File: src/rtl/coeff_token_enc_neg2.sv
// coeff_token_enc_neg2: CAVLC coeff_token encoder for the nC = -2 table
// (chroma DC, 4:2:2). It accepts one (TotalCoeff, TrailingOnes) symbol per
// handshake, looks up the codeword, and sends it MSB-first, one bit per
// BitValid/BitReady handshake. An illegal symbol is consumed and raises Err.
module coeff_token_enc_neg2 #(
    parameter int CNT_W      = 16,
    parameter bit ERR_STICKY = 1'b0
) (
    input  logic             Clk,
    input  logic             nReset,
    input  logic             InValid,
    output logic             InReady,
    input  logic [4:0]       TotalCoeff,
    input  logic [1:0]       TrailingOnes,
    output logic             BitOut,
    output logic             BitValid,
    input  logic             BitReady,
    output logic             LastBit,
    output logic             Busy,
    output logic             Err,
    output logic [CNT_W-1:0] BitCount
);

    typedef enum logic {
        IDLE  = 1'b0,
        SHIFT = 1'b1
    } state_t;

    localparam logic [CNT_W-1:0] CNT_ONE = {{(CNT_W-1){1'b0}}, 1'b1};

    state_t           state_q, state_d;
    logic [12:0]      shreg_q, shreg_d;
    logic [3:0]       rem_q, rem_d;
    logic             bit_valid_q, bit_valid_d;
    logic             err_q, err_d;
    logic [CNT_W-1:0] bit_count_q, bit_count_d;

    logic             sym_legal;
    logic [3:0]       code_len;
    logic [12:0]      code_val;
    logic [12:0]      code_aligned;

    // Codeword ROM: right-aligned value and length for every legal symbol.
    // NOTE: every combinational output gets a default before the case so no
    // path leaves it unassigned (otherwise a latch is inferred).
    always_comb begin
        code_val  = 13'd0;
        code_len  = 4'd0;
        sym_legal = (TotalCoeff <= 5'd8) && ({3'b000, TrailingOnes} <= TotalCoeff);
        case ({TotalCoeff[3:0], TrailingOnes})
            {4'd0, 2'd0}: begin code_val = 13'd1;  code_len = 4'd1;  end
            {4'd1, 2'd0}: begin code_val = 13'd15; code_len = 4'd7;  end
            {4'd1, 2'd1}: begin code_val = 13'd1;  code_len = 4'd2;  end
            {4'd2, 2'd0}: begin code_val = 13'd14; code_len = 4'd7;  end
            {4'd2, 2'd1}: begin code_val = 13'd13; code_len = 4'd7;  end
            {4'd2, 2'd2}: begin code_val = 13'd1;  code_len = 4'd3;  end
            {4'd3, 2'd0}: begin code_val = 13'd7;  code_len = 4'd9;  end
            {4'd3, 2'd1}: begin code_val = 13'd12; code_len = 4'd7;  end
            {4'd3, 2'd2}: begin code_val = 13'd11; code_len = 4'd7;  end
            {4'd3, 2'd3}: begin code_val = 13'd1;  code_len = 4'd5;  end
            {4'd4, 2'd0}: begin code_val = 13'd6;  code_len = 4'd9;  end
            {4'd4, 2'd1}: begin code_val = 13'd5;  code_len = 4'd9;  end
            {4'd4, 2'd2}: begin code_val = 13'd10; code_len = 4'd7;  end
            {4'd4, 2'd3}: begin code_val = 13'd1;  code_len = 4'd6;  end
            {4'd5, 2'd0}: begin code_val = 13'd7;  code_len = 4'd10; end
            {4'd5, 2'd1}: begin code_val = 13'd6;  code_len = 4'd10; end
            {4'd5, 2'd2}: begin code_val = 13'd4;  code_len = 4'd9;  end
            {4'd5, 2'd3}: begin code_val = 13'd9;  code_len = 4'd7;  end
            {4'd6, 2'd0}: begin code_val = 13'd7;  code_len = 4'd11; end
            {4'd6, 2'd1}: begin code_val = 13'd6;  code_len = 4'd11; end
            {4'd6, 2'd2}: begin code_val = 13'd5;  code_len = 4'd10; end
            {4'd6, 2'd3}: begin code_val = 13'd8;  code_len = 4'd7;  end
            {4'd7, 2'd0}: begin code_val = 13'd7;  code_len = 4'd12; end
            {4'd7, 2'd1}: begin code_val = 13'd6;  code_len = 4'd12; end
            {4'd7, 2'd2}: begin code_val = 13'd5;  code_len = 4'd11; end
            {4'd7, 2'd3}: begin code_val = 13'd4;  code_len = 4'd10; end
            {4'd8, 2'd0}: begin code_val = 13'd7;  code_len = 4'd13; end
            {4'd8, 2'd1}: begin code_val = 13'd5;  code_len = 4'd12; end
            {4'd8, 2'd2}: begin code_val = 13'd4;  code_len = 4'd12; end
            {4'd8, 2'd3}: begin code_val = 13'd4;  code_len = 4'd11; end
            default:      begin code_val = 13'd0;  code_len = 4'd0;  end
        endcase
        // Left-align so the first codeword bit sits at shreg[12].
        code_aligned = code_val << (4'd13 - code_len);
    end

    // Next-state logic: accept/load in IDLE, shift one bit per handshake in SHIFT.
    always_comb begin
        state_d     = state_q;
        shreg_d     = shreg_q;
        rem_d       = rem_q;
        bit_count_d = bit_count_q;
        err_d       = ERR_STICKY ? err_q : 1'b0;
        case (state_q)
            IDLE: begin
                if (InValid) begin
                    if (sym_legal) begin
                        shreg_d = code_aligned;
                        rem_d   = code_len;
                        state_d = SHIFT;
                    end else begin
                        err_d = 1'b1;
                    end
                end
            end
            SHIFT: begin
                if (bit_valid_q && BitReady) begin
                    shreg_d     = {shreg_q[11:0], 1'b0};
                    rem_d       = rem_q - 4'd1;
                    bit_count_d = bit_count_q + CNT_ONE;
                    if (rem_q == 4'd1) begin
                        state_d = IDLE;
                    end
                end
            end
            default: state_d = IDLE;
        endcase
        bit_valid_d = (state_d == SHIFT);
    end

    // State and datapath registers; reset aborts any codeword in flight.
    // NOTE: sequential state uses non-blocking assignments so every flop
    // samples the pre-edge values, independent of statement order.
    always_ff @(posedge Clk or negedge nReset) begin
        if (!nReset) begin
            state_q     <= IDLE;
            shreg_q     <= 13'd0;
            rem_q       <= 4'd0;
            bit_valid_q <= 1'b0;
            err_q       <= 1'b0;
            bit_count_q <= '0;
        end else begin
            state_q     <= state_d;
            shreg_q     <= shreg_d;
            rem_q       <= rem_d;
            bit_valid_q <= bit_valid_d;
            err_q       <= err_d;
            bit_count_q <= bit_count_d;
        end
    end

    assign InReady  = (state_q == IDLE);
    assign Busy     = (state_q == SHIFT);
    assign LastBit  = (state_q == SHIFT) && (rem_q == 4'd1);
    assign BitOut   = shreg_q[12];
    assign BitValid = bit_valid_q;
    assign Err      = err_q;
    assign BitCount = bit_count_q;

endmodule

File: config.mk
export PLATFORM = ihp-sg13g2
export DESIGN_NAME = coeff_token_enc_neg2
export DESIGN_NICKNAME = d
export VERILOG_FILES = /design/src/rtl/coeff_token_enc_neg2.sv
export SDC_FILE = /design/constraint.sdc
export NUM_CORES = 1
export LEC_CHECK = 0
export BUFFER_PORTS_ARGS = -buffer_cell sg13g2_buf_2
export CORE_MARGIN = 22
export CORE_UTILIZATION = 45
export CTS_BUF_LIST = sg13g2_buf_8
export CTS_CLUSTER_DIAMETER = 40
export DETAILED_ROUTE_END_ITERATION = 8
export PLACE_DENSITY_LB_ADDON = 0.2
export RECOVER_POWER = 100
export SLEW_MARGIN = 10
export SYNTH_ARGS = -nofsm -noshare
export SYNTH_HDL_FRONTEND = slang
export SYNTH_SLANG_ARGS = --single-unit
export TNS_END_PERCENT = 1
File: constraint.sdc
create_clock -name Clk -period 1.81 [get_ports Clk]
set_input_delay 0.181 -clock Clk [delete_from_list [all_inputs] [get_ports Clk]]
set_output_delay 0.181 -clock Clk [all_outputs]
set_load 0.02 [all_outputs]
==> summary.md, run 1 <==
| Metric | Value |
|---|---|
| Crit-path max FO | 5 |
| Net switching power | a little over 700 uW |
| Fin crit period | 1.545 ns |
| Netlist Area Pre-Place | roughly 4300 um^2 |
| Initial Util | 0.4673 |
| WS Path Type | reg -> reg |
| Final net count | ~370 |
| CTS tree | done |
| Total power | ~2.7 mW |
| Setup-failing EPs final | 0 |
| Clock transition at path regs | approximately 0.03 ns |
| Clk sink count | 35 |
| Synth Flop Type | dfrbpq_1 |
| Synth Register Bits | 35 |
| Maxcap violations | 0 |
| Die X-Extent | around 140 um |
| Core area | approximately 9300 um^2 |
| Via/cell ratio | roughly 6.3 |
| Ant diodes | 0 |
| N_taps | 0 |
| Dpl cells | between 300 and 400 |
| Total CTS buffers | 9 |
| Pins over their fanout limit | 0 |
| Relative slew slack | 0.8677 |
| Pin count of the biggest net entering global routing | 9 |
| Clock H-tree levels | 3 |
| Slew Viols, Final | 0 |
| Post-synth top cells | dfrbpq_1 (35), o21ai_1 (32), nand2_1 (29) |
| Pwr dens | around 550 nW/um^2 |
| Synth Instances | around 300 |
| IO Port Bufs | 32 |
| Layout area overhead | 11.58% |
| RSZ-0062 raised after global routing | false |
| Hold Crit Class | in -> async |
| Fmax | approximately 650 MHz |
| Fin. Hold Viols | 0 |
| Outcome | finished, final reports clean |
| Worst slew pin tran | about 0.33 ns |
| Vias in the first global route | roughly 2400 |
| Setup TNS | 0 ns |
| Clk Tree Root Cell | buf_8 |
| Grt ovf | 0 |
| Num rows | 25 |
| Final ANT Viol Nets | 0 |
| Post_cts resized | 0 |
| Int Power | between 1.5 and 2 mW |
| Drt pass-1 iters | 4 |
| Vias | 2273 |
| Metal3 usage | 0.1079 |
| Skew-Pair Late Insertion Delay | around 0.17 ns |
| WP data arrival | approximately 1.6 ns |
| Post-DP HPWL | between 6000 and 7000 um |
| Syn nets | roughly 310 |
| Clock network power share | 0.219 |
| Skew final | 0.001524 ns |
| Peak supply drop | 3497 uV |
| RePlAce Congestion | 0.5101 |
| Sw frac | 0.2649 |
| Wire length per cell | between 20 and 25 um |
| First-pass GRT wire length | 14440 um |
| Die area | approximately 20000 um^2 |
| First DRT Iteration DRCs | 180 |
| Max clock buf depth | 2 |
| Setup crit start kind | register |
| Yosys top cell area share | 0.3966 |
| DP Worst Slack | about 0.27 ns |
| Most frequent cell after synthesis | dfrbpq_1 |
| Logic pwr share | 0.239 |
| Metal2 Usage GRT | 0.1540 |
| Total Routed Length | between 8000 and 9000 um |
| Setup repair bufs after CTS | 0 |
| Post-synthesis sequential area ratio | 0.3966 |
| Syn Area/Cell | ~14 um^2 |
| Final cell count without fillers | between 300 and 400 |
| Required time of the worst setup path | roughly 1.9 ns |
| Final WS setup | 0.2647 ns |
| Ranking of synthesized cells by area | dfrbpq_1 (40%), o21ai_1 (6.7%), nand3_1 (5.2%), nand2_1 (4.9%), xnor2_1 (4.0%) |
| Share of cells above drive strength 1 | 0.05278 |
| Total global-route track usage | 0.06410 |
| Reg power frac | 0.542 |
| Grt peak-use layer | Metal2 |
| GR Layer Usage Metal4 | 0 |
| Die Height | between 100 and 150 um |
| Crit share post-route | 0.8538 |
| Area leader, netlist | dfrbpq_1 |
| IO Count | 33 |
| Warnings, synthesis | 1 |
| Distinct cells, synth | 30 |
| Leak | 290.7 nW |
| # DRC | 0 |
| Initial antenna violation count | 0 |
| Hold Slack | between 0.2 and 0.3 ns |
| Hold buffers post-CTS | 0 |
| Crit path capture type | register |
## metal layers
metal,up-vias,wire length [um]
Metal1,1192,-
Metal2,1045,4514
Metal3,36,4171
Metal4,0,121
Metal5,-,0
## flip-flops by register name, indices dropped and copies added (netlist names)
signal	flops
shreg_q	13
BitCount	16
rem_q	4
Err	1
BitValid	1
## power by group through the flow
| stage | registers [mW] | clock network, mW | logic (mW) |
|---|---|---|---|
| 6_report | 1.45 | 0.585 | 0.639 |
| 5_1_grt | 1.47 | 0.620 | 0.713 |
| 4_1_cts | 1.45 | 0.596 | 0.673 |
| 3_5_place_dp | 1.46 | 0 | 0.671 |
| 3_3_place_gp | 1.46 | 0 | 0.663 |
| 2_1_floorplan | 1.49 | 0 | 0.403 |
## final timing paths
check,startpoint,to,slack (ns),depth (start not counted)
worst min-delay path,nReset,BitCount[15],0.27,1
min in group Clk,BitCount[15],BitCount[15],0.28,1
max in group asynchronous,nReset,rem_q[0],1.04,3
worst min register to register,BitCount[15],BitCount[15],0.28,1
worst max register to register,BitCount[1],BitCount[15],0.26,6
worst max-delay path,BitCount[1],BitCount[15],0.26,6
## stage by stage
step | area (um^2) | utilization
after floorplan | 4324 | -
after global placement | 4645 | 0.5020
after detailed placement | 4645 | 0.5020
after CTS | 4884 | 0.5278
after global routing | 4824 | 0.5214
final | 4824 | 0.5214
## layout by cell type (no fill, tap or decap)
cell,instances
inv_1,18
or2_1,4
nor3_1,7
buf_8,9
xor2_1,8
a21o_1,8
nor2_1,16
o21ai_1,32
buf_1,57
dfrbpq_1,35
and2_1,8
a22oi_1,12
nand2_1,29
xnor2_1,12
nor4_1,2
and3_1,7
or2_2,1
nor2b_1,10
and4_1,1
mux2_1,3
nand3b_1,7
a221oi_1,4
nand2b_1,11
a21oi_1,19
nand3_1,25
nand4_1,6
buf_2,9
## layout make-up
| class | instances | area (um^2) |
|---|---|---|
| sequential | 35 | 1715 |
| fill | 573 | 4429 |
| inverter | 13 | 70.76 |
| clock inverter | 5 | 27.22 |
| multi-input combinational | 232 | 2304 |
| timing repair buffer | 66 | 495.3 |
| clock buffer | 9 | 212.3 |
## kinds of logic after synthesis
logic type             count (synthesis)  synth area share
XOR/XNOR                              20           0.06715
multiplexers                           3           0.01259
buffers and inverters                 36           0.06883
AND/OR/NAND/NOR                      134            0.2808
AO/OA/AOI/OAI                         75            0.1741
flip-flops                            35            0.3966
## critical path, cell delays in order (launching register included)
cell and delay (ns):
dfrbpq_1 0.22, and3_1 0.17, nand4_1 0.24, nor3_1 0.28, and3_1 0.25, nand4_1 0.16
xnor2_1 0.11
(Power assumes the default switching activity.)
==> inputs of run 2 (changes only) <==
CORE_UTILIZATION = 60   (was 45)
==> summary.md, run 2 (synthesis results as in run 1) <==
| Metric | Value |
|---|---|
| Relative slew slack | 0.8971 (was 0.8677) |
| Crit path capture type | register (unchanged) |
| Clock H-tree levels | 3 (unchanged) |
| Largest register FFs | 16 (unchanged) |
| Clk Tree Root Cell | buf_8 (unchanged) |
| RSZ-0062 raised after global routing | false (unchanged) |
| Metal3 wire length | 3513 um (was 4171 um) |
| Skew-Pair Late Insertion Delay | 0.17 ns (about the same) |
| Most frequent cells in the layout | buf_1 (61), dfrbpq_1 (35), o21ai_1 (32), nand2_1 (29), nand3_1 (25) (was buf_1 (57), dfrbpq_1 (35), o21ai_1 (32), nand2_1 (29), nand3_1 (25)) |
| Pins over their fanout limit | 0 (unchanged) |
| IO Port Bufs | 32 (unchanged) |
| Share of cells above drive strength 1 | 0.04959 (was 0.05278) |
| Wire length per cell | 22.69 um (was 24.46 um) |
| Leak | 160.8 nW (was 290.7 nW) |
| Layout area overhead | 12.04% (was 11.58%) |
| Final ANT Viol Nets | 0 (unchanged) |
| Fin. Hold Viols | 0 (unchanged) |
| Peak supply drop | 5583 uV (was 3497 uV) |
| Via/cell ratio | 6.364 (was 6.314) |
| IO Count | 33 (unchanged) |
| Setup-failing EPs final | 0 (unchanged) |
| RePlAce Congestion | 0.5066 (was 0.5101) |
| Initial Util | 0.6154 (was 0.4673) |
| Pwr dens | 549.3 nW/um^2 (was 554.4 nW/um^2) |
| Die X-Extent | 128.9 um (was 142.0 um) |
| Metal3 usage | 0.1029 (was 0.1079) |
| First DRT Iteration DRCs | 177 (was 180) |
| Max clock buf depth | 2 (unchanged) |
| Critical path's top delay family | simple AND/OR/NAND/NOR gates (unchanged) |
| Post_cts resized | 0 (unchanged) |
| Total global-route track usage | 0.07038 (was 0.06410) |
| Crit share post-route | 0.8280 (was 0.8538) |
| Fmax | 667.2 MHz (was 647.1 MHz) |
| Wire length on Metal2 | 4298 um (was 4514 um) |
| Core area | 7025 um^2 (was 9253 um^2) |
| Vias | 2310 (was 2273) |
| GR Layer Usage Metal4 | 0.0002921 (was 0) |
| CTS tree | done (unchanged) |
| Slew Viols, Final | 0 (unchanged) |
| Commonest non-fill, non-tap cell in the layout | buf_1 (unchanged) |
| Vias in the first global route | 2255 (was 2374) |
| Grt ovf | 0 (unchanged) |
| Maxcap violations | 0 (unchanged) |
| Total CTS buffers | 9 (unchanged) |
| N_taps | 0 (unchanged) |
| Setup crit start kind | register (unchanged) |
| WS Path Type | reg -> reg (unchanged) |
| Hold Crit Class | in -> reg (was in -> async) |
| Skew final | 0.003165 ns (was 0.001524 ns) |
| WP data arrival | 1.55 ns (was 1.60 ns) |
| Metal4 WL | 425 um (was 121 um) |
| # DRC | 0 (unchanged) |
| Outcome | finished, final reports clean (unchanged) |
| Worst r2r src | BitCount[1] (unchanged) |
| Grt peak-use layer | Metal2 (unchanged) |
| Total power | 2.661 mW (was 2.674 mW) |
| Die Height | 128.9 um (was 142.0 um) |
| Final net count | 371 (was 368) |
| Setup TNS | 0 ns (unchanged) |
| First-pass GRT wire length | 13150 um (was 14440 um) |
| Crit-path max FO | 5 (unchanged) |
| Worst slew pin tran | 0.2580 ns (was 0.3317 ns) |
| Hold buffers post-CTS | 0 (unchanged) |
| Die area | 16610 um^2 (was 20170 um^2) |
| Initial antenna violation count | 0 (unchanged) |
| CP Buf/Inv Count | 0 (unchanged) |
| Num rows | 22 (was 25) |
| Setup crit start | BitCount[1] (unchanged) |
| Fin crit period | 1.499 ns (was 1.545 ns) |
| Clock transition at path regs | 0.03 ns (about the same) |
| Metal2 Usage GRT | 0.1896 (was 0.1540) |
| CP Cell Sequence | and3_1 -> nand4_1 -> nor3_1 -> and3_1 -> nand4_1 -> xnor2_1 (unchanged) |
| Clk sink count | 35 (unchanged) |
| Drt pass-1 iters | 4 (unchanged) |
| Setup repair bufs after CTS | 0 (unchanged) |
| Min-delay src | BitReady |
| Critical Path Max Stage Delay | 0.25 ns (was 0.28 ns) |
| Required time of the worst setup path | 1.86 ns (about the same) |
| Post-DP HPWL | 6669 um (was 6963 um) |
| Ant diodes | 0 (unchanged) |
| CP max-delay cell | nor3_1 (unchanged) |
| Pin count of the biggest net entering global routing | 9 (unchanged) |
| Total Routed Length | 8237 um (was 8807 um) |
-- run 2: cell types whose count changed in the layout (fill, tap and decap cells not counted), sizes merged --
cell | before | now
buf | 75 | 78
-- run 2: layout make-up --
| type | count | area, um^2 |
|---|---|---|
| multi-input cells | 232 | 2304 |
| fillers | 356 | 2181 |
| flip-flops and latches | 35 | 1715 |
| repair buffers | 69 | 515.3 |
| clock buffers | 9 | 212.3 |
| inverters | 13 | 70.76 |
| clock inverters | 5 | 27.22 |
-- run 2: metrics by stage --
stage / instance area (um^2) / utilization / hold slack (ns) / std cells / setup WS, ns
5_1_grt: 4844 / 0.6896 / 0.2755 / 363 / 0.1790
6_report: 4844 / 0.6896 / 0.2745 / 363 / 0.3112
3_5_place_dp: 4667 / 0.6643 / 0.2745 / 349 / 0.2613
4_1_cts: 4906 / 0.6983 / 0.2511 / 363 / 0.3994
2_1_floorplan: 4324 / - / 0.2613 / 303 / 0.4195
3_3_place_gp: 4667 / 0.6643 / 0.2726 / 349 / 0.3135
-- run 2: metal layers --
| metal | part of all wire | vias up |
|---|---|---|
| Metal1 | - | 1197 |
| Metal2 | 0.52 | 1033 |
| Metal3 | 0.43 | 80 |
| Metal4 | 0.052 | 0 |
| Metal5 | 0 | - |
-- run 2: final timing paths --
kind	to	slack, ns	depth (start not counted)
max reg2reg	BitCount[14]	0.31	6
min reg2reg	BitCount[15]	0.28	1
max	BitCount[14]	0.31	6
min in group asynchronous	shreg_q[6]	0.33	1
min	shreg_q[12]	0.27	3
max in group asynchronous	BitCount[3]	0.95	3
-- run 2: worst register-to-register path, stage delays in order, from the launching register on --
cell and delay, ns:
dfrbpq_1 0.21, and3_1 0.16, nand4_1 0.24, nor3_1 0.25, and3_1 0.24, nand4_1 0.16
xnor2_1 0.11
-- run 2: report_power, final --
group          internal (mW)  switching (mW)  total, mW
combinational          0.245           0.378      0.623
clock                  0.372           0.213      0.586
sequential              1.35           0.103       1.45
==> inputs of run 3 (changes only) <==
ABC_AREA = 1   (was unset)
CORE_UTILIZATION = 59   (was 60)
clock period = 1.41 ns   (was 1.81 ns; I/O delays follow)
==> summary.md, run 3 <==
| Metric | Value |
|---|---|
| Outcome | finished, final reports clean (unchanged) |
| Distinct cells, synth | 31 (was 30) |
| Relative slew slack | 0.9104 (was 0.8971) |
| Clk sink count | 35 (unchanged) |
| Hold Crit Class | in -> reg (unchanged) |
| Crit-path max FO | 3 (was 5) |
| Cell area after layout | 4884 um^2 (was 4844 um^2) |
| Warnings, synthesis | 1 (unchanged) |
| Wire length per cell | 21.46 um (was 22.69 um) |
| Total power | 3.757 mW (was 2.661 mW) |
| Crit share post-route | 0.9705 (was 0.8280) |
| Initial Util | 0.6188 (was 0.6154) |
| Clock H-tree levels | 3 (unchanged) |
| Core area | 6592 um^2 (was 7025 um^2) |
| Layout area overhead | 19.75% (was 12.04%) |
| Area leader, netlist | dfrbpq_1 (unchanged) |
| CP Cell Sequence | inv_1 -> nor3_2 -> nand4_1 -> nor3_2 -> nand4_1 -> nor3_2 -> nand4_1 -> nand2_1 (was and3_1 -> nand4_1 -> nor3_1 -> and3_1 -> nand4_1 -> xnor2_1) |
| Slew Viols, Final | 0 (unchanged) |
| Peak supply drop | 9379 uV (was 5583 uV) |
| Via/cell ratio | 6.010 (was 6.364) |
| Vias | 2290 (was 2310) |
| Max clock buf depth | 2 (unchanged) |
| RePlAce Congestion | 0.4935 (was 0.5066) |
| Synth Register Bits | 35 (unchanged) |
| Pin count of the biggest net entering global routing | 9 (unchanged) |
| Post-synthesis sequential area ratio | 0.4204 (was 0.3966) |
| Critical Path Max Stage Delay | 0.20 ns (was 0.25 ns) |
| Maxcap violations | 0 (unchanged) |
| Clock network power share | 0.199 (was 0.220) |
| CTS tree | done (unchanged) |
| Ant diodes | 0 (unchanged) |
| Crit path capture type | register (unchanged) |
| Worst slew pin tran | 0.2247 ns (was 0.2580 ns) |
| WP data arrival | 1.42 ns (was 1.55 ns) |
| Fin. Hold Viols | 0 (unchanged) |
| Area after DPL | 4569 um^2 (was 4667 um^2) |
| Fin crit period | 1.368 ns (was 1.499 ns) |
| Final ANT Viol Nets | 0 (unchanged) |
| Total CTS buffers | 9 (unchanged) |
| IO Count | 33 (unchanged) |
| Drt pass-1 iters | 4 (unchanged) |
| Total global-route track usage | 0.07328 (was 0.07038) |
| Skew final | 0.001859 ns (was 0.003165 ns) |
| Share of cells above drive strength 1 | 0.1837 (was 0.04959) |
| First DRT Iteration DRCs | 126 (was 177) |
| Initial antenna violation count | 0 (unchanged) |
| Yosys top cell area share | 0.4204 (was 0.3966) |
| Grt ovf | 0 (unchanged) |
| Skew-Pair Late Insertion Delay | 0.17 ns (about the same) |
| Total Routed Length | 8175 um (was 8237 um) |
| Num rows | 21 (was 22) |
| Clock transition at path regs | 0.03 ns (about the same) |
| Setup-failing EPs final | 0 (unchanged) |
| Logic pwr share | 0.279 (was 0.234) |
| Commonest non-fill, non-tap cell in the layout | buf_1 (unchanged) |
| First-pass GRT wire length | 13360 um (was 13150 um) |
| Post-synth top cells | nand2_1 (51), dfrbpq_1 (35), inv_1 (33) (was dfrbpq_1 (35), o21ai_1 (32), nand2_1 (29)) |
| Syn Area/Cell | 14.06 um^2 (was 14.27 um^2) |
| Setup TNS | 0 ns (unchanged) |
| Sw frac | 0.2840 (was 0.2610) |
| Reg power frac | 0.522 (was 0.546) |
| Die area | 16170 um^2 (was 16610 um^2) |
| # DRC | 0 (unchanged) |
| Most frequent cell after synthesis | nand2_1 (was dfrbpq_1) |
| Fillers | 328 (was 356) |
| Pins over their fanout limit | 0 (unchanged) |
| N_taps | 0 (unchanged) |
| Net switching power | 1.067 mW (was 694.6 uW) |
| Synth Flop Type | dfrbpq_1 (unchanged) |
| WS Path Type | reg -> reg (unchanged) |
| Post-DP HPWL | 6225 um (was 6669 um) |
| Required time of the worst setup path | 1.46 ns (was 1.86 ns) |
| Final net count | 389 (was 371) |
| RSZ-0062 raised after global routing | true (was false) |
| Leak | 131.8 nW (was 160.8 nW) |
| Die X-Extent | 127.1 um (was 128.9 um) |
| Pwr dens | 769.1 nW/um^2 (was 549.3 nW/um^2) |
| Netlist Area Pre-Place | 4079 um^2 (was 4324 um^2) |
| Most frequent cells in the layout | buf_1 (53), nand2_1 (50), inv_1 (38), dfrbpq_1 (32), buf_2 (31) (was buf_1 (61), dfrbpq_1 (35), o21ai_1 (32), nand2_1 (29), nand3_1 (25)) |
| Vias in the first global route | 2326 (was 2255) |
| IO Port Bufs | 32 (unchanged) |
| Ranking of synthesized cells by area | dfrbpq_1 (42%), nand2_1 (9.1%), a21oi_1 (6.2%), nand3_1 (5.3%), nand4_1 (4.8%) (was dfrbpq_1 (40%), o21ai_1 (6.7%), nand3_1 (5.2%), nand2_1 (4.9%), xnor2_1 (4.0%)) |
| Syn nets | 301 (was 314) |
| Hold buffers post-CTS | 0 (unchanged) |
| CP max-delay cell | dfrbpq_1 (was nor3_1) |
| Fmax | 730.8 MHz (was 667.2 MHz) |
| Int Power | 2.690 mW (was 1.966 mW) |
| Clk Tree Root Cell | buf_8 (unchanged) |
| Synth Instances | 290 (was 303) |
| Largest register FFs | 16 (unchanged) |
| Setup crit start kind | register (unchanged) |
| Die Height | 127.1 um (was 128.9 um) |
==> run 3: power groups by stage <==
stage | Sequential, mW | Clock (mW) | Combinational, mW
6_report | 1.96 | 0.748 | 1.05
5_1_grt | 1.99 | 0.796 | 1.16
4_1_cts | 1.96 | 0.765 | 1.03
3_5_place_dp | 1.96 | 0 | 1.02
3_3_place_gp | 1.96 | 0 | 0.995
2_1_floorplan | 2.00 | 0 | 0.663
==> run 3: per-layer routing <==
| metal | share of wire | routed length, um | track usage | up-vias |
|---|---|---|---|---|
| Metal5 | 0 | 0 | 0 | - |
| Metal4 | 0.048 | 393 | 0.002067 | 0 |
| Metal3 | 0.43 | 3493 | 0.1112 | 70 |
| Metal2 | 0.52 | 4288 | 0.1902 | 1046 |
| Metal1 | - | - | - | 1174 |
==> run 3: per-stage QoR <==
stage | worst slack (ns) | hold slack (ns) | instances | utilization
2_1_floorplan | 0.01015 | 0.2276 | 290 | -
3_3_place_gp | 0.009585 | 0.2871 | 359 | 0.6931
3_5_place_dp | -0.03436 | 0.2893 | 359 | 0.6931
4_1_cts | 0.003947 | 0.1248 | 374 | 0.7305
5_1_grt | -0.06573 | 0.1317 | 381 | 0.7410
6_report | 0.04162 | 0.1385 | 381 | 0.7410
==> run 3: timing repair <==
action | CTS | global route
gates resized for setup | 0 | 7
setup buffers | 1 | 7
pin swaps | 0 | 7
setup endpoints to repair | 2 | 11
endpoints found under the hold margin | 0 | 0
==> run 3: final timing paths <==
check	to	slack [ns]	depth (start not counted)	startpoint
worst max-delay path	BitCount[15]	0.04	8	BitCount[2]
worst min-delay path	Err	0.14	3	InValid
worst max register to register	BitCount[15]	0.04	8	BitCount[2]
worst min register to register	BitCount[6]	0.29	1	BitCount[6]
max in group asynchronous	BitCount[2]	0.84	2	nReset
min in group asynchronous	Err	0.28	1	nReset
==> run 3: final cells by class <==
cell class,count,area (um^2),share of cell area
clock inverters,5,27.22,0.005572
clock buffers,9,212.3,0.04346
multi-input cells,210,2005,0.4105
repair buffers,86,704.0,0.1441
flip-flops and latches,35,1720,0.3522
inverters,36,215.9,0.04421
==> run 3: worst max-delay path, delay by kind of cell (launching register included) <==
family,cells,cell delay (ns)
buf+inv,1,0.09
flops,1,0.20
simple gates,7,0.98
==> run 3: cells by family (layout without fill, tap and decap cells) <==
| group | count (synthesis) | count (layout) | synth area share |
|---|---|---|---|
| and+or+nand+nor | 148 | 148 | 0.3167 |
| AOI/OAI and AO/OA | 48 | 48 | 0.1183 |
| buffers and inverters | 45 | 136 | 0.09386 |
| DFF | 35 | 35 | 0.4204 |
| xor gates and xnor gates | 13 | 13 | 0.04626 |
| muxes | 1 | 1 | 0.004449 |
